[config.mk]
export PLATFORM = asap7
export DESIGN_NAME = pulse_seq_timer_flat
export DESIGN_NICKNAME = d
export VERILOG_FILES = /design/src/rtl/pulse_seq_timer_if.sv /design/src/rtl/pulse_seq_timer.sv /design/src/flat_wrapper.sv
export SDC_FILE = /design/constraint.sdc
export NUM_CORES = 1
export LEC_CHECK = 0
export ABC_AREA = 1
export BUFFER_PORTS_ARGS = -buffer_cell BUFx2_ASAP7_75t_R
export CAP_MARGIN = 40
export CORE_MARGIN = 2
export CORE_UTILIZATION = 48
export CORNER = TC
export DETAILED_ROUTE_END_ITERATION = 10
export PLACE_DENSITY = 0.76
export SYNTH_ARGS = -nofsm -noshare
export SYNTH_HDL_FRONTEND = slang
export SYNTH_SLANG_ARGS = --single-unit
[constraint.sdc]
# times in ps, capacitances in fF
create_clock -name clk_sys -period 450 [get_ports clk_sys]
set_input_delay 90 -clock clk_sys [delete_from_list [all_inputs] [get_ports clk_sys]]
set_output_delay 90 -clock clk_sys [all_outputs]
set_load 1 [all_outputs]
[src/rtl/pulse_seq_timer_if.sv]
// pulse_seq_timer_if: controller/pulse-generator bundle for the tick-driven pulse sequencer
interface pulse_seq_timer_if #(
  parameter int CNT_W     = 8,
  parameter int NUM_PULSE = 4,
  parameter int IDX_W     = 2
);
  logic                       tick_in;
  logic                       enable;
  logic                       state_start;
  logic                       repeat_mode;
  logic [CNT_W-1:0]           period_val;
  logic [NUM_PULSE*CNT_W-1:0] pulse_at;
  logic [NUM_PULSE-1:0]       pulse_mask;
  logic                       start;
  logic [NUM_PULSE-1:0]       hit_vec;
  logic [IDX_W-1:0]           pulse_idx;
  logic [CNT_W-1:0]           cnt;
  logic                       busy;
  logic                       done;
  logic                       wrap;
  modport master (
    output tick_in, enable, state_start, repeat_mode, period_val, pulse_at, pulse_mask,
    input  start, hit_vec, pulse_idx, cnt, busy, done, wrap
  );
  modport slave (
    input  tick_in, enable, state_start, repeat_mode, period_val, pulse_at, pulse_mask,
    output start, hit_vec, pulse_idx, cnt, busy, done, wrap
  );
endinterface

[src/rtl/pulse_seq_timer.sv]
// pulse_seq_timer: counts synchronised slow ticks and strobes start at programmable offsets
module pulse_seq_timer #(
  parameter int CNT_W     = 8,
  parameter int NUM_PULSE = 4,
  parameter int IDX_W     = 2
) (
  input logic              clk_sys,
  input logic              rst,
  pulse_seq_timer_if.slave bus
);
  typedef enum logic [1:0] {IDLE, RUN, DONE} state_t;
  state_t               state_q;
  logic [2:0]           sync_q;
  logic [CNT_W-1:0]     cnt_q;
  logic                 start_q;
  logic                 wrap_q;
  logic [NUM_PULSE-1:0] hit_q;
  logic [IDX_W-1:0]     idx_q;
  logic                 tick_en;
  logic [CNT_W-1:0]     eff_period;
  logic [NUM_PULSE-1:0] hit;
  logic [IDX_W-1:0]     low_idx;
  assign tick_en    = sync_q[1] & ~sync_q[2];
  assign eff_period = (bus.period_val == '0) ? '1 : bus.period_val;
  // cnt_q is always 0 in IDLE, so an arming tick evaluates offset 0 naturally
  always_comb begin
    hit     = '0;
    low_idx = '0;
    for (int i = 0; i < NUM_PULSE; i++)
      hit[i] = bus.pulse_mask[i] & (bus.pulse_at[i*CNT_W +: CNT_W] == cnt_q);
    for (int i = NUM_PULSE - 1; i >= 0; i--)
      if (hit[i]) low_idx = IDX_W'(i);
  end
  always_ff @(posedge clk_sys or posedge rst) begin
    if (rst) begin
      state_q <= IDLE;
      sync_q  <= '0;
      cnt_q   <= '0;
      start_q <= 1'b0;
      wrap_q  <= 1'b0;
      hit_q   <= '0;
      idx_q   <= '0;
    end else begin
      sync_q  <= {sync_q[1:0], bus.tick_in};
      start_q <= 1'b0;
      wrap_q  <= 1'b0;
      hit_q   <= '0;
      if (!bus.enable) begin
        state_q <= IDLE;
        cnt_q   <= '0;
      end else if (tick_en) begin
        if (!bus.state_start) begin
          state_q <= IDLE;
          cnt_q   <= '0;
        end else if (state_q != DONE) begin
          if (|hit) begin
            start_q <= 1'b1;
            hit_q   <= hit;
            idx_q   <= low_idx;
          end
          if (cnt_q == eff_period) begin
            state_q <= bus.repeat_mode ? RUN : DONE;
            cnt_q   <= bus.repeat_mode ? '0 : cnt_q;
            wrap_q  <= bus.repeat_mode;
          end else begin
            state_q <= RUN;
            cnt_q   <= cnt_q + 1'b1;
          end
        end
      end
    end
  end
  assign bus.start     = start_q;
  assign bus.hit_vec   = hit_q;
  assign bus.pulse_idx = idx_q;
  assign bus.cnt       = cnt_q;
  assign bus.busy      = (state_q == RUN);
  assign bus.done      = (state_q == DONE);
  assign bus.wrap      = wrap_q;
endmodule
[src/flat_wrapper.sv]
// flat-port wrapper written by rule: the top's interface ports become plain ports
module pulse_seq_timer_flat 
#(
  parameter int CNT_W     = 8,
  parameter int NUM_PULSE = 4,
  parameter int IDX_W     = 2
)
  (clk_sys, rst, bus_tick_in, bus_enable, bus_state_start, bus_repeat_mode, bus_period_val, bus_pulse_at, bus_pulse_mask, bus_start, bus_hit_vec, bus_pulse_idx, bus_cnt, bus_busy, bus_done, bus_wrap);
  pulse_seq_timer_if #(.CNT_W(CNT_W), .NUM_PULSE(NUM_PULSE), .IDX_W(IDX_W)) bus_i ();
  input logic clk_sys;
  input logic rst;
  input wire logic [$bits(bus_i.tick_in)-1:0] bus_tick_in;
  input wire logic [$bits(bus_i.enable)-1:0] bus_enable;
  input wire logic [$bits(bus_i.state_start)-1:0] bus_state_start;
  input wire logic [$bits(bus_i.repeat_mode)-1:0] bus_repeat_mode;
  input wire logic [$bits(bus_i.period_val)-1:0] bus_period_val;
  input wire logic [$bits(bus_i.pulse_at)-1:0] bus_pulse_at;
  input wire logic [$bits(bus_i.pulse_mask)-1:0] bus_pulse_mask;
  output wire logic [$bits(bus_i.start)-1:0] bus_start;
  output wire logic [$bits(bus_i.hit_vec)-1:0] bus_hit_vec;
  output wire logic [$bits(bus_i.pulse_idx)-1:0] bus_pulse_idx;
  output wire logic [$bits(bus_i.cnt)-1:0] bus_cnt;
  output wire logic [$bits(bus_i.busy)-1:0] bus_busy;
  output wire logic [$bits(bus_i.done)-1:0] bus_done;
  output wire logic [$bits(bus_i.wrap)-1:0] bus_wrap;
  assign bus_i.tick_in = bus_tick_in;
  assign bus_i.enable = bus_enable;
  assign bus_i.state_start = bus_state_start;
  assign bus_i.repeat_mode = bus_repeat_mode;
  assign bus_i.period_val = bus_period_val;
  assign bus_i.pulse_at = bus_pulse_at;
  assign bus_i.pulse_mask = bus_pulse_mask;
  assign bus_start = bus_i.start;
  assign bus_hit_vec = bus_i.hit_vec;
  assign bus_pulse_idx = bus_i.pulse_idx;
  assign bus_cnt = bus_i.cnt;
  assign bus_busy = bus_i.busy;
  assign bus_done = bus_i.done;
  assign bus_wrap = bus_i.wrap;
  pulse_seq_timer #(.CNT_W(CNT_W), .NUM_PULSE(NUM_PULSE), .IDX_W(IDX_W)) u_core (.clk_sys(clk_sys), .rst(rst), .bus(bus_i));
endmodule
* Word-level counts from Yosys, hierarchy flattened
Cells that the tools add are included.
Word-level totals: output and inout port bits 18, logic and storage cells 62, flip-flop bits (word level) 21
Cells by class: $add $sub $neg 1, equality and inequality tests 11, reduce and logical (&&, ||, !) cells 5, bitwise operators 6, multiplexer cells 32
Operator list (number):
- 8-bit two-way mux | 7
- 8-bit equality test | 5
- 2-bit two-way mux | 10
- 4-bit two-way mux | 5
- 1-bit two-way mux | 10
- 8-bit by 1-bit adder with 8-bit output (second input constant) | 1
- 8-bit logical NOT | 1
- 1-bit bitwise AND | 5
- 5-bit AND reduction | 1
- 4-bit != test (second input constant) | 1
- 4-bit OR reduction | 1
- 3-bit by 2-bit != test with 1-bit output (second input constant) | 1
- 3-bit AND reduction | 1
- 2-bit by 1-bit equality test with 1-bit output (second input constant) | 1
- 2-bit equality test (second input constant) | 1
- 2-bit by 1-bit != test with 1-bit output (second input constant) | 1
- 2-bit != test (second input constant) | 1
- 2-bit AND reduction | 1
- 1-bit inverter | 1

* Longest topological paths before layout
Gate-level depths: netlist of the first run.
depth in word-level cells 8, depth in mapped cells 11, gate-level depth less buffers 10

* Worst setup path after synthesis of the first run
OpenSTA, ideal clock, no wires.
kind in2reg, from input port bus_period_val[2], to register u_core.cnt_q[0], in the netlist u_core.bus.cnt[0], data arrival time 312.6 ps, stages on the path 10, required time 427.0 ps, buffers on the path 0, path slack 114.4 ps, library setup time 23.0 ps, cells stage by stage NOR2x1 > NAND2x2 > OAI21x1 > XOR2x2 > NOR2x2 > NAND2x2 > NOR2x2 > AOI21x1 > OAI21x1 > NAND2x2
Between the ends: longest elaborated chain between the ends 8, elaborated cells on any way between the ends 10, classes of those cells 2 x eq/ne; 6 x mux; 2 x reduce/logical
Ends and longest elaborated chain:
- from (decl) | line flat_wrapper.sv:16 | input wire logic [$bits(bus_i.period_val)-1:0] bus_period_val;
- 8-bit logical NOT | line pulse_seq_timer.sv:24 | assign eff_period = (bus.period_val == '0) ? '1 : bus.period_val;
- 8-bit two-way mux * | line pulse_seq_timer.sv:24
- 8-bit equality test * | line pulse_seq_timer.sv:61 | if (cnt_q == eff_period) begin
- 8-bit two-way mux | line pulse_seq_timer.sv:61
- 8-bit two-way mux | line pulse_seq_timer.sv:55 | end else if (state_q != DONE) begin
- 8-bit two-way mux | line pulse_seq_timer.sv:52 | if (!bus.state_start) begin
- 8-bit two-way mux | line pulse_seq_timer.sv:51 | end else if (tick_en) begin
- 8-bit two-way mux | line pulse_seq_timer.sv:48 | if (!bus.enable) begin
- to (signal assigned) | line pulse_seq_timer.sv:63 | cnt_q <= bus.repeat_mode ? '0 : cnt_q;
- to (signal assigned) | line pulse_seq_timer.sv:67 | cnt_q <= cnt_q + 1'b1;
- to (decl) | line pulse_seq_timer.sv:14 | logic [CNT_W-1:0] cnt_q;
Mark *: on every way between the ends. The rest lies on a longest branch, timed or not. The select of a mux whose other input is x is not followed. A chain may end at the register's enable or synchronous reset.

* Final worst setup path of the first run
from register u_core.cnt_q[0], in the netlist u_core.bus.cnt[0], to register u_core.cnt_q[7], in the netlist u_core.bus.cnt[7]
Between the ends: longest elaborated chain between the ends 6, elaborated cells on any way between the ends 9, classes of those cells 1 x add/sub; 2 x eq/ne; 5 x mux; 1 x reduce/logical
Ends and longest elaborated chain (line):
- 8-bit by 1-bit adder with 8-bit output / 8-bit equality test (equally long branches) | pulse_seq_timer.sv:67, pulse_seq_timer.sv:61
- 8-bit two-way mux | pulse_seq_timer.sv:61
- 8-bit two-way mux | pulse_seq_timer.sv:55
- 8-bit two-way mux | pulse_seq_timer.sv:52
- 8-bit two-way mux | pulse_seq_timer.sv:51
- 8-bit two-way mux | pulse_seq_timer.sv:48
Parallel ways exist; a longest one is shown, timed or not. The select of a mux whose other input is x is not followed.

==> flow_metrics.tcl, run 1 <==
set metrics [dict create \
    ir_drop_uv 820 \
    max_freq_mhz 2850 \
    hp-class "in -> reg" \
    setup_tns_ps 0 \
    start_util_pct 50.2 \
    numCtsBuffers 3 \
    dpl-instance-area_sq_um 43.2 \
    crit_fanout 9 \
    design_area_sq_um 43.7 \
    p_per_area_nw_per_um2 2850 \
    grt_pass1_wl_mm 1.26 \
    drv_cap 0 \
    p_int_uw 77.0 \
    path_clk_slew_ps 37 \
    clock_power_share_pct 26.4 \
    diodes 0 \
    switching_share_pct 38.2 \
    synth_area_leader_cell "DFFASRHQNx1" \
    crit_path_top_delay_cell "DFFASRHQNx1" \
    status "completed" \
    syn2layout_area_growth_pct 20.2 \
    finalSetupViolations 0 \
    pin_count 68 \
    clk_path_buf_depth 2 \
    final_nets 422 \
    vias 2618 \
    crit_path_max_incr_delay_ps 110 \
    ant_nets 0 \
    rows 31 \
    synth_flop_cell "DFFASRHQNx1" \
    cp_top_family "simple AND/OR/NAND/NOR gates" \
    ys_top_cells_by_count "INVx1 (42), XOR2x2 (30), NOR2x1 (26), OAI21x1 (26), DFFASRHQNx1 (21)" \
    dp_hpwl_um 650 \
    cts.sinks 21 \
    die_area_sq_um 161 \
    drv_slew 0 \
    finalCritPeriodShare_pct 78.1 \
    numPortBuffers 67 \
    whs_ps 35.7 \
    overflow 0 \
    synth_area_sq_um 36.3 \
    report.final.hold_viol_count 0 \
    avgRoutedWirePerCell_um 1.74 \
    cp-start-kind "flop" \
    grt_usage_pct 5.80 \
    synthTopCellsByArea "DFFASRHQNx1 (22%), XOR2x2 (13%), OAI21x1 (8.4%), NOR2x1 (6.3%), XNOR2x2 (6.2%)" \
    crit_buf_inv 0 \
    synth.top_cell.area_share_pct 21.9 \
    yosysWarningCount 1 \
    drtIter0Drc 21 \
    clock_skew_ps 5.00 \
    max_slew.worst_pin.slew_ps 178 \
    p_leak_nw 32.3 \
    relSlewSlack_pct 44.5 \
    synth_cells 288 \
    cts_max_level 1 \
    worstPathRequired_ps 481 \
    drc 0 \
    period_needed_ps 351 \
    drt-pass1-iter-count 4 \
    routed_via_density 6.05 \
    dieWidth_um 12.7 \
    gp_congestion 0.546 \
    grt_pass1_vias 2581 \
    die_h_um 12.7 \
    avgSynthCellArea_sq_um 0.126 \
    rsz0062_at_grt "no" \
    ys_ff_latch 21 \
    cts_root_buf "BUFx2" \
    comb_power_share_pct 44.0 \
    cts-resized-gates 0 \
    critPathCaptureType "flop" \
    hold_buffers 0 \
    synth-seq-area-share_pct 21.9 \
    m3_length_um 343 \
    yosysMostFrequentCell "INVx1" \
    power.switching_uw 47.6 \
    grt_max_degree 22 \
    cts_tree "built" \
    cts_setup_buffers 0 \
    synth_cell_types 34 \
    critical_path_class "reg -> reg" \
    seqPwrFrac_pct 29.6 \
    wl_m4_um 84 \
    routedLengthm2_um 276 \
    layout-drive-gt1-share_pct 44.2 \
    clk_latency_ps 48 \
    async_flop_share_pct 100 \
    crit_arrival_ps 382 \
    worstPathCellList "NOR2x1 > AND2x2 > NAND2x1 > NOR2x1 > NAND2x1 > NOR2x1 > XOR2x2 > NOR2x1 > OAI21x1 > NAND2x2" \
    path_common_cell "NOR2x1" \
    drt-total-wl_um 755 \
    core_sq_um 72.3 \
]
flip-flops by register name, indices dropped and copies added (netlist names):
| register | flops |
|---|---|
| u_core.bus.cnt | 8 |
| u_core.bus.hit_vec | 4 |
| u_core.bus.pulse_idx | 2 |
| u_core.bus.start | 1 |
| u_core.bus.wrap | 1 |
| u_core.state_q | 2 |
| u_core.sync_q | 3 |
layout make-up:
cell class              count  area, sq um
tie cells                  21        0.919
flip-flops and latches     21         7.96
multi-input cells         207         25.2
fillers                   400         28.7
inverters                  47         2.16
clock buffers               4        0.423
well taps                  62         1.81
repair buffers             71         5.23
cells by family after synthesis:
family                    count (synthesis)  synth area share (%)
DFF                                      21                  21.9
buffers and inverters                    59                  8.71
and+or+nand+nor                         110                  31.8
AOI/OAI and AO/OA                        51                  17.1
xor gates and xnor gates                 46                  20.4
other                                     1                 0.120
cells in the final DEF, fill, tap and decap left out:
| cell | synthesis | layout |
|---|---|---|
| BUFx2 | 5 | 70 |
| NOR2x1 | 26 | 26 |
| NAND2x1 | 16 | 16 |
| INVx4 | 1 | 1 |
| OR2x2 | 4 | 4 |
| XOR2x2 | 30 | 30 |
| NAND2x2 | 12 | 12 |
| OA211x2 | 1 | 1 |
| XOR2x1 | 2 | 2 |
| INVx1 | 42 | 42 |
| TIEHIx1 | 1 | 21 |
| BUFx3 | 6 | 4 |
| BUFx10 | 0 | 1 |
| DFFASRHQNx1 | 21 | 21 |
| AO22x1 | 3 | 3 |
| NOR2x2 | 7 | 7 |
| OR3x1 | 6 | 6 |
| AND4x1 | 4 | 4 |
| AO21x1 | 6 | 6 |
| OAI21x1 | 26 | 26 |
| AOI221x1 | 2 | 2 |
| AND2x2 | 12 | 12 |
| XNOR2x2 | 14 | 14 |
| OA21x2 | 4 | 4 |
| AND3x1 | 7 | 7 |
| INVx2 | 4 | 4 |
| OAI22x1 | 2 | 2 |
| AOI211x1 | 3 | 3 |
| AOI21x1 | 3 | 3 |
| OR4x1 | 4 | 4 |
| NAND3x1 | 8 | 8 |
| AOI22x1 | 1 | 1 |
| AND5x1 | 2 | 2 |
| OR5x1 | 2 | 2 |
power by group through the flow:
stage                     Clock (mW)  Sequential [mW]  Combinational, mW
after floorplan                    0           0.0369             0.0420
final                         0.0329           0.0369             0.0548
after global routing          0.0350           0.0369             0.0576
after CTS                     0.0330           0.0368             0.0551
after global placement             0           0.0381             0.0545
after detailed placement           0           0.0381             0.0549
stage by stage:
stage,power (mW),util [%],setup slack [ps],cells
final,0.125,60.4,98.7,433
after global routing,0.130,60.4,84.0,433
after CTS,0.125,60.4,99.4,433
after detailed placement,0.0930,59.8,77.4,429
after global placement,0.0926,59.8,81.1,429
after floorplan,0.0789,-,114,308
worst paths after layout:
path | from | endpoint | slack (ps) | cells past startpoint
max in group asynchronous | rst | u_core.bus.hit_vec[2]$_DFF_PP0_ | 338 | 2
worst min register to register | u_core.sync_q[0]$_DFF_PP0_ | u_core.sync_q[1]$_DFF_PP0_ | 45 | 1
worst min-delay path | bus_tick_in | u_core.sync_q[0]$_DFF_PP0_ | 36 | 1
worst max-delay path | u_core.bus.cnt[0]$_DFFE_PP0P_ | u_core.bus.cnt[7]$_DFFE_PP0P_ | 99 | 10
worst max register to register | u_core.bus.cnt[0]$_DFFE_PP0P_ | u_core.bus.cnt[7]$_DFFE_PP0P_ | 99 | 10
min in group asynchronous | rst | u_core.sync_q[2]$_DFF_PP0_ | 79 | 2
metal layers:
layer | vias up | part of all wire [%] | global-route usage, %
M3 | 148 | 45 | 11.1
M5 | 0 | 6.6 | 2.51
M6 | 0 | 0 | 0
M1 | 1060 | - | -
M7 | - | 0 | 0
M4 | 42 | 11 | 2.06
M2 | 1368 | 37 | 12.7
Power figures use the tool's default switching activity.
==> run 2, diff against run 1 <==
==> constraint.sdc (replaced) <==
# times in ps, capacitances in fF
create_clock -name clk_sys -period 360 [get_ports clk_sys]
set_input_delay 72 -clock clk_sys [delete_from_list [all_inputs] [get_ports clk_sys]]
set_output_delay 72 -clock clk_sys [all_outputs]
set_load 1 [all_outputs]
==> run 2 against run 1 <==
Compared with the run above: critical path depth stayed put; critical path type unchanged; sequential power is 23% higher; first-iteration DRC count is 14% higher; combinational power is 29% higher; sequential share of layout area is 0.24 points lower; cell area is 1.3% higher; hold slack worse by 20 ps; largest cell class unchanged; count of clock-buffer cells in the layout stayed put; die area stayed put.
==> flow_metrics.tcl, run 2 (synthesis gave the netlist of run 1 again) <==
set metrics [dict create \
    numPortBuffers 67 \
    grt_pass1_vias 2599 \
    switching_share_pct 38.9 \
    reg2reg_depth 10 \
    fillers 409 \
    rr_endpoint "u_core.bus.cnt[7]$_DFFE_PP0P_" \
    ff2ff_setup_slack_ps 37 \
    finalSetupViolations 0 \
    p_per_area_nw_per_um2 3600 \
    drv_slew 0 \
    worstPathRequired_ps 393 \
    crit_arrival_ps 356 \
    cp-start-kind "flop" \
    timing.rr.start "u_core.bus.cnt[0]$_DFFE_PP0P_" \
    dieWidth_um 12.7 \
    max_slew.worst_pin.slew_ps 183 \
    drtIter0Drc 24 \
    rows 31 \
    period_needed_ps 323 \
    final_nets 428 \
    drt-total-wl_um 784 \
    gp_congestion 0.546 \
    drt-pass1-iter-count 3 \
    clock_skew_ps 4.07 \
    final_common_cell "BUFx2" \
    report.final.hold_viol_count 0 \
    comb_power_share_pct 44.4 \
    cts.sinks 21 \
    mostFrequentLayoutCells "BUFx2 (70), INVx1 (42), XOR2x2 (30)" \
    p_leak_nw 33.6 \
    cts_setup_buffers 0 \
    grt_pass1_wl_mm 1.26 \
    critPathCaptureType "flop" \
    cts_tree "built" \
    grt_max_degree 22 \
    vias 2686 \
    hp-class "in -> reg" \
    drv_cap 0 \
    start_util_pct 50.2 \
    clk_path_buf_depth 2 \
    crit_fanout 5 \
    pin_count 68 \
    status "completed" \
    rsz0062_at_grt "no" \
    finalCritPeriodShare_pct 89.7 \
    clk_latency_ps 49 \
    numCtsBuffers 3 \
    die_h_um 12.7 \
    cts-resized-gates 0 \
    syn2layout_area_growth_pct 21.8 \
    drc 0 \
    power.switching_uw 61.9 \
    ir_drop_uv 1020 \
    p_int_uw 97.2 \
    dp_hpwl_um 670 \
    routed_via_density 6.12 \
    die_area_sq_um 161 \
    max_freq_mhz 3100 \
    overflow 0 \
    grt_usage_pct 5.90 \
    hold_buffers 0 \
    critical_path_class "reg -> reg" \
    cts_root_buf "BUFx2" \
    clock_power_share_pct 27.1 \
    seqPwrFrac_pct 28.5 \
    cts_max_level 1 \
    diodes 0 \
    avgRoutedWirePerCell_um 1.79 \
    setup_tns_ps 0 \
    path_clk_slew_ps 39 \
    core_sq_um 72.3 \
    relSlewSlack_pct 42.9 \
    layout-drive-gt1-share_pct 45.1 \
    endpoint "u_core.bus.cnt[7]$_DFFE_PP0P_" \
    largest_reg_flops 8 \
    final_util_pct 61.2 \
    cp-startpoint "u_core.bus.cnt[0]$_DFFE_PP0P_" \
    ant_nets 0 \
]
-- run 2: changes by cell type in the layout (fill, tap and decap cells not counted) --
cell and change:
BUFx3 +5, BUFx6f +1
-- run 2: how the worst min path moves through the flow --
stage,start,to,slack (ps),cells after the start
floorplan,u_core.sync_q[0]$_DFF_PP0_,u_core.sync_q[1]$_DFF_PP0_,47,1
global placement,u_core.sync_q[0]$_DFF_PP0_,u_core.sync_q[1]$_DFF_PP0_,47,1
detailed placement,u_core.sync_q[0]$_DFF_PP0_,u_core.sync_q[1]$_DFF_PP0_,48,1
CTS,bus_tick_in,u_core.sync_q[0]$_DFF_PP0_,16,1
global route,bus_tick_in,u_core.sync_q[0]$_DFF_PP0_,12,1
finish,bus_tick_in,u_core.sync_q[0]$_DFF_PP0_,16,1
-- run 2: stage by stage --
step                power, mW  setup slack (ps)  hold slack (ps)  area [sq um]  std cells
CTS                     0.159              36.4             16.5          44.2        439
global route            0.165              23.9             12.4          44.2        439
global placement        0.117              8.23             47.1          43.8        435
finish                  0.159              37.1             15.8          44.2        439
detailed placement      0.118              3.14             47.7          43.8        435
floorplan              0.0986              42.4             46.6          37.2        308
-- run 2: final cells by class --
cell class	count	area, sq um	area share [%]
multi-input combinational	207	25.2	56.9
timing repair buffer	77	5.82	13.2
tie	21	0.919	2.08
sequential	21	7.96	18.0
clock buffer	4	0.423	0.956
tap	62	1.81	4.09
inverter	47	2.16	4.88
-- run 2: power by group through the flow --
stage	clock network (mW)	logic, mW	registers (mW)
floorplan	0	0.0526	0.0461
global placement	0	0.0701	0.0470
detailed placement	0	0.0707	0.0470
CTS	0.0428	0.0709	0.0454
global route	0.0452	0.0741	0.0455
finish	0.0431	0.0707	0.0453
-- run 2: layer usage --
metal	part of all wire, %	global-route usage, %	wire (um)
M2	36	12.6	282
M3	46	11.6	363
M4	11	1.87	87
M5	6.5	2.66	51
M6	0	0	0
M7	0	0	0
-- run 2: critical path, stage by stage, from the launching register on --
cell	delay [ps]
DFFASRHQNx1	95
NOR2x1	31
AND2x2	30
NAND2x1	17
NOR2x1	19
NAND2x1	20
NOR2x1	15
XOR2x2	29
NOR2x1	14
OAI21x1	19
NAND2x2	16
